## config.mk

```make
export PLATFORM = asap7
export DESIGN_NAME = rv32i_boot_ctrl
export DESIGN_NICKNAME = d
export VERILOG_FILES = /design/src/rtl/rv32i_boot_ctrl.sv
export SDC_FILE = /design/constraint.sdc
export NUM_CORES = 1
export LEC_CHECK = 0
export BUFFER_PORTS_ARGS = -buffer_cell BUFx2_ASAP7_75t_R
export CAP_MARGIN = 25
export CORE_MARGIN = 1.2
export CORE_UTILIZATION = 36
export CORNER = TC
export CTS_CLUSTER_DIAMETER = 5
export DETAILED_ROUTE_END_ITERATION = 10
export MAX_ROUTING_LAYER = M5
export PLACE_DENSITY_LB_ADDON = 0.05
export RECOVER_POWER = 50
export SYNTH_ARGS = -nofsm -noshare
export SYNTH_HDL_FRONTEND = slang
export SYNTH_SLANG_ARGS = --single-unit
```

## constraint.sdc

```tcl
# times in ps, capacitances in fF
create_clock -name clk -period 635 [get_ports clk]
set_input_delay 127 -clock clk [delete_from_list [all_inputs] [get_ports clk]]
set_output_delay 127 -clock clk [all_outputs]
set_load 5 [all_outputs]
```

## src/rtl/rv32i_boot_ctrl.sv

```systemverilog
// Boot sequencer for the single-cycle RV32I core: streams a length-prefixed
// byte image into imem, releases the core, then watches for a halt store or timeout.
module rv32i_boot_ctrl #(
   parameter int          IMEM_DEPTH = 1024,
   parameter int          ADDR_W     = 10,
   parameter logic [31:0] HALT_ADDR  = 32'hFFFF_FFF0,
   parameter int          MAX_CYCLES = 1000000
) (
   input  logic              clk,
   input  logic              rst_n,
   input  logic              in_valid,
   input  logic [7:0]        in_data,
   output logic              in_ready,
   input  logic              restart,
   output logic              imem_we,
   output logic [ADDR_W-1:0] imem_addr,
   output logic [31:0]       imem_wdata,
   output logic              core_rst_n,
   input  logic              mem_write,
   input  logic [31:0]       alu_result,
   input  logic [31:0]       write_data,
   output logic              done,
   output logic              timeout,
   output logic              err,
   output logic [31:0]       exit_code,
   output logic [31:0]       cycle_count
);

   localparam logic [2:0] ST_HDR  = 3'd0;
   localparam logic [2:0] ST_LOAD = 3'd1;
   localparam logic [2:0] ST_RUN  = 3'd2;
   localparam logic [2:0] ST_DONE = 3'd3;
   localparam logic [2:0] ST_ERR  = 3'd4;

   localparam logic [31:0] DEPTH_W    = 32'(IMEM_DEPTH);
   localparam logic [31:0] LAST_CYCLE = 32'(MAX_CYCLES - 1);
   localparam logic [ADDR_W-1:0] ONE  = {{(ADDR_W-1){1'b0}}, 1'b1};

   logic [2:0]        state;
   logic [1:0]        byte_cnt;
   logic [23:0]       byte_buf;
   logic [ADDR_W-1:0] word_cnt;
   logic [ADDR_W-1:0] last_idx;
   logic [31:0]       word;
   logic              take;
   logic              word_end;
   logic              halt;

   assign in_ready   = (state == ST_HDR) || (state == ST_LOAD);
   assign core_rst_n = (state == ST_RUN);
   assign take       = in_valid && in_ready;
   assign word_end   = take && (byte_cnt == 2'd3);
   // The 4th byte is used straight off the bus so the word is complete on that edge.
   assign word       = {in_data, byte_buf};
   assign halt       = mem_write && (alu_result == HALT_ADDR);

   always_ff @(posedge clk) begin
      if (!rst_n) begin
         state       <= ST_HDR;
         byte_cnt    <= 2'd0;
         byte_buf    <= 24'd0;
         word_cnt    <= '0;
         last_idx    <= '0;
         imem_we     <= 1'b0;
         imem_addr   <= '0;
         imem_wdata  <= 32'd0;
         done        <= 1'b0;
         timeout     <= 1'b0;
         err         <= 1'b0;
         exit_code   <= 32'd0;
         cycle_count <= 32'd0;
      end else begin
         imem_we <= 1'b0;

         if (take) begin
            byte_cnt <= byte_cnt + 2'd1;
            case (byte_cnt)
               2'd0:    byte_buf[7:0]   <= in_data;
               2'd1:    byte_buf[15:8]  <= in_data;
               2'd2:    byte_buf[23:16] <= in_data;
               default: ;
            endcase
         end

         case (state)
            ST_HDR: begin
               if (word_end) begin
                  if (word == 32'd0) begin
                     state       <= ST_RUN;
                     cycle_count <= 32'd0;
                  end else if (word > DEPTH_W) begin
                     state <= ST_ERR;
                     err   <= 1'b1;
                  end else begin
                     state    <= ST_LOAD;
                     word_cnt <= '0;
                     last_idx <= word[ADDR_W-1:0] - ONE;
                  end
               end
            end
            ST_LOAD: begin
               if (word_end) begin
                  imem_we    <= 1'b1;
                  imem_addr  <= word_cnt;
                  imem_wdata <= word;
                  word_cnt   <= word_cnt + ONE;
                  // Core leaves reset on the same edge as the final write.
                  if (word_cnt == last_idx) begin
                     state       <= ST_RUN;
                     cycle_count <= 32'd0;
                  end
               end
            end
            ST_RUN: begin
               cycle_count <= cycle_count + 32'd1;
               if (halt) begin
                  state     <= ST_DONE;
                  done      <= 1'b1;
                  exit_code <= write_data;
               end else if (cycle_count == LAST_CYCLE) begin
                  state   <= ST_DONE;
                  done    <= 1'b1;
                  timeout <= 1'b1;
               end
            end
            ST_DONE, ST_ERR: begin
               if (restart) begin
                  state       <= ST_HDR;
                  done        <= 1'b0;
                  timeout     <= 1'b0;
                  err         <= 1'b0;
                  exit_code   <= 32'd0;
                  cycle_count <= 32'd0;
                  byte_cnt    <= 2'd0;
               end
            end
            default: state <= ST_HDR;
         endcase
      end
   end

endmodule
```

# Yosys cells after proc, flatten, opt, wreduce, memory -nomap -nowiden
# Index checks and enable logic that the tools add are counted.
classes:
  reduce_logical: 25
  n_bitwise: 2
  multipliers: 0
  div_mod_pow: 0
  mux: 36
  add_sub_neg: 4
  n_eq_ne: 22
  shifts: 0
  magnitude_cmp: 1
op_table:
  columns: ["op", "n"]
  rows:
  - ["$mux W32", 6]
  - ["$pmux W32 S4", 1]
  - ["$pmux W32 S2", 1]
  - ["$mux W10", 4]
  - ["$add A32 B1 Y32 const B", 1]
  - ["$eq A32 B20 Y1 const B", 1]
  - ["$eq A32 B32 Y1 const B", 1]
  - ["$gt A32 B11 Y1 const B", 1]
  - ["$logic_not A32 Y1", 1]
  - ["$mux W3", 8]
  - ["$pmux W10 S2", 1]
  - ["$reduce_and A5 Y1", 3]
  - ["$ne A2 B2 Y1 const B", 6]
  - ["$pmux W3 S4", 1]
  - ["$add A10 B1 Y10 const B", 1]
  - ["$eq A10 B10 Y1", 1]
  - ["$ne A2 B1 Y1 const B", 5]
  - ["$reduce_and A2 Y1", 5]
  - ["$sub A10 B1 Y10 const B", 1]
  - ["$mux W1", 8]
  - ["$reduce_and A4 Y1", 2]
  - ["$eq A3 B2 Y1 const B", 2]
  - ["$mux W2", 3]
  - ["$pmux W1 S2", 3]
  - ["16 further kinds", 23]
word_totals:
  latch_bits: 0
  output_inout_bits: 112
  mem_bits_ro: 0
  mem_bits_rw: 0
  input_bits: 77
  wordCells: 105
  reg_bits: 159
  memories: 0

# Longest topological paths before layout
logic_depth:
  depth_word: 6
  mapped_depth: 10
  ltp_nobuf: 7

# Least setup slack after synthesis
# Ideal clock, no wire load.
synth_path:
  path_kind: "input port to flip-flop"
  startpoint: "input alu_result[17]"
  endpoint: "register exit_code[23]"
  n_path_buf: 2
  path_stages: 9
  arrival_ps: 414.2
  setup_time_ps: 17.9
  required_ps: 617.1
  path_slack_ps: 202.8
  cell_sequence: "AND4x1 AND5x1 AND5x1 AND5x1 OA21x2 BUFx2 BUFx2 AND3x1 OA21x2"
synth_via:
  elab_chain_cells: 4
synth_lines:
  columns: ["element", "line_no", "text"]
  rows:
  - ["start, declared", "20", "input logic [31:0] alu_result,"]
  - ["$eq A32 B32 Y1", "55", "assign halt = mem_write && (alu_result == HALT_ADDR);"]
  - ["$logic_and A1 B1 Y1", "55", null]
  - ["$ne A2 B1 Y1 (no line)", null, null]
  - ["$reduce_and A3 Y1 (no line)", null, null]
  - ["end signal, assigned", "119", "exit_code <= write_data;"]
  - ["end, declared", "25", "output logic [31:0] exit_code,"]
# Every way passes these cells.
# A chain may end at the register's enable or synchronous reset.

# Worst setup path in the final report
layout_path:
  startpoint: "register byte_buf[0]"
  endpoint: "register cycle_count[2]"
layout_via:
  elab_chain_cells: 3
layout_lines:
  columns: ["element", "line_no", "text"]
  rows:
  - ["start, declared", "41", "logic [23:0] byte_buf;"]
  - ["start signal, assigned", "78", "2'd0: byte_buf[7:0] <= in_data;"]
  - ["$logic_not A32 Y1", "88", "if (word == 32'd0) begin"]
  - ["$ne A2 B1 Y1 (no line)", null, null]
  - ["$reduce_and A6 Y1 (no line)", null, null]
  - ["end signal, assigned", "115", "cycle_count <= cycle_count + 32'd1;"]
  - ["end, declared", "26", "output logic [31:0] cycle_count"]
# Every way passes these cells.

==> impl_metrics.env <==
export IMPL_hp_class="flip-flop to flip-flop"
export IMPL_synth_most_common_cell="INVx1"
export IMPL_finClkSkew_ps=6.674
export IMPL_required_ps=713
export IMPL_cp_slowest_cell="AO221x2"
export IMPL_drtPass1Iterations=4
export IMPL_yosys_warnings=1
export IMPL_synth_comb_area_leader="compound AO/OA/AOI/OAI gates"
export IMPL_status="finished, final reports clean"
export IMPL_async_reset_ff_frac=0
export IMPL_final_max_slew_viol_count=0
export IMPL_netlist_area_um2=113.2
export IMPL_ctsHoldBuffers=0
export IMPL_p_leak_uw=0.1347
export IMPL_yosysUniqueCellTypes=27
export IMPL_p_total_uw=914.5
export IMPL_synth_fp_nets=1010
export IMPL_synthAdderAreaFrac=0
export IMPL_finalSetupViolations=0
export IMPL_slowest_delay_ps=98
export IMPL_avgViaCountPerCell=7.066
export IMPL_drc=0
export IMPL_pin_count=189
export IMPL_chipHeight_um=20.13
export IMPL_grt_pass1_vias=7964
export IMPL_place_gp_congestion=0.5761
export IMPL_drt_initial_drc_count=222
export IMPL_wl_per_cell_um=2.243
export IMPL_post_cts_setup_buffer_count=0
export IMPL_cts_max_level=4
export IMPL_antenna_cells=0
export IMPL_drv_cap=0
export IMPL_root_buffer="BUFx4"
export IMPL_num_nets_final=1161
export IMPL_yosys_area_top_type_share=0.4097
export IMPL_cts_buffer_depth=2
export IMPL_yosys_top_cells_area="DFFHQNx1, OA211x2, AO21x1"
export IMPL_vias=8656
export IMPL_tritoncts="done"
export IMPL_ys_flop_type="DFFHQNx1"
export IMPL_period_share=0.7020
export IMPL_worstSetupPathType="flip-flop to flip-flop"
export IMPL_cp_max_fo=46
export IMPL_layoutNonFillerInstCount=1225
export IMPL_cts_buffers=17
export IMPL_dp_cells=1195
export IMPL_pwr_density_cell_mw_per_mm2=6859
export IMPL_tns_ps=0
export IMPL_clkSlewWorstSetupHoldPaths_ps=17
export IMPL_cts_resized=0
export IMPL_yosysSeqAreaShare=0.4097
export IMPL_hold_viol=0
export IMPL_layout_min_cycle_time_ps=445.8
export IMPL_num_rows=65
export IMPL_grt_total_usage=0.1055
export IMPL_antenna_left=0
export IMPL_cp_common_cell="OR4x1"
export IMPL_synthXorXnorAreaFrac=0.02409
export IMPL_clk_latency_ps=87
export IMPL_initial_utilization=0.3652
export IMPL_port_buffers=188
export IMPL_yosysTopAreaCell="DFFHQNx1"
export IMPL_tightest_slew_ps=224.0
export IMPL_dieArea_um2=405.2
export IMPL_endpoint_kind="flip-flop"
export IMPL_die_w_um=20.13
export IMPL_grt_pass1_wl_mm=4.227
export IMPL_critPathTopFamily="compound AO/OA/AOI/OAI gates"
export IMPL_worstPathArrival_ps=524
export IMPL_core_um2=309.9
export IMPL_grt_remaining_overflow=0
export IMPL_drt_wl_total_mm=2.748
export IMPL_clock_sinks=159
export IMPL_post_route_util=0.4303
export IMPL_synth_simple_area_share=0.2195
export IMPL_grt_max_degree=55
export IMPL_synth_common_cells="INVx1, DFFHQNx1, AO21x1"
export IMPL_dpl_hpwl_mm=1.975
export IMPL_syn_avg_cell_area_um2=0.1213
export IMPL_ir_drop_uv=2012
export IMPL_timing_slew_headroom=0.2998
export IMPL_rsz0062_at_grt="false"
export IMPL_syn2layout_area_growth_pct=17.82
export IMPL_crit_path_start_kind="flip-flop"
export IMPL_path_buf_inv=0
export IMPL_synthCells=933
export IMPL_crit_path_cell_trace="AND4x1, NAND2x1, OR4x1, OR4x1, AO221x2, AO32x1, AO21x1"
export IMPL_drive_gt1_frac=0.3598
export IMPL_synth_compound_area_frac=0.2416
export IMPL_ys_seq_elements=159
export IMPL_fmax_mhz=2243
[final cells by class]
type                       instances  area [um^2]
clock inverter                     5       0.3645
fill                            1667        176.6
timing repair buffer             198        15.09
inverter                         162        7.086
clock buffer                      25        5.715
tap                              130        3.791
multi-input combinational        546        54.92
sequential                       159        46.36
[power by group]
| part | internal [uW] | switching (uW) |
|---|---|---|
| clock network | 193 | 117 |
| logic | 107 | 135 |
| registers | 341 | 21.5 |
[worst paths after layout]
check                                 start             end  slack [ps]  cells past startpoint
worst max register to register  byte_buf[0]  cycle_count[2]         189                      7
worst min-delay path                timeout         timeout          68                      2
worst min register to register      timeout         timeout          68                      2
worst max-delay path            byte_buf[0]  cycle_count[2]         189                      7
[cells in the final DEF (no fill, tap or decap), drive strengths merged, types with 26 or more instances in the layout]
master  Yosys  final
AND3       75     75
OA211      75     75
OR4        26     26
OA21       43     43
NAND2      30     30
AO21       92     92
BUF        66    223
INV       162    167
DFFHQN    159    159
NOR2       43     43
OR3        27     27
[logic make-up after synthesis]
logic type	after synthesis
AND/OR/NAND/NOR	267
AO/OA/AOI/OAI	262
buffers and inverters	228
flip-flops	159
XOR/XNOR	17
[metrics by stage]
stage	hold WS [ps]	worst slack (ps)	area, um^2
final	67.88	189.2	133.3
after global routing	68.81	166.1	133.3
after CTS	68.89	189.5	133.4
after detailed placement	68.85	138.6	127.3
after global placement	68.22	139.3	126.7
after floorplan	65.89	202.8	113.2
[routing by layer]
metal  vias to the layer above  wire (um)  track usage
M2                        4636       1163       0.1867
M3                         392       1323       0.1594
M7                           -          0            -
M6                           0          0            -
M4                         127        145      0.02345
M5                           0        116      0.02611
M1                        3501          -            -
[worst min-delay path: stages, from the launching register on]
cell and delay, ps:
DFFHQNx1 55, OAI21x1 9, AND2x2 18
[flip-flops by register name, indices dropped and copies added, names as in the netlist]
register,count
exit_code,32
imem_wdata,32
cycle_count,32
imem_addr,10
timeout,1
byte_cnt,2
last_idx,10
byte_buf,24
done,1
err,1
word_cnt,10
state,3
imem_we,1
Power figures use the tool's default switching activity.
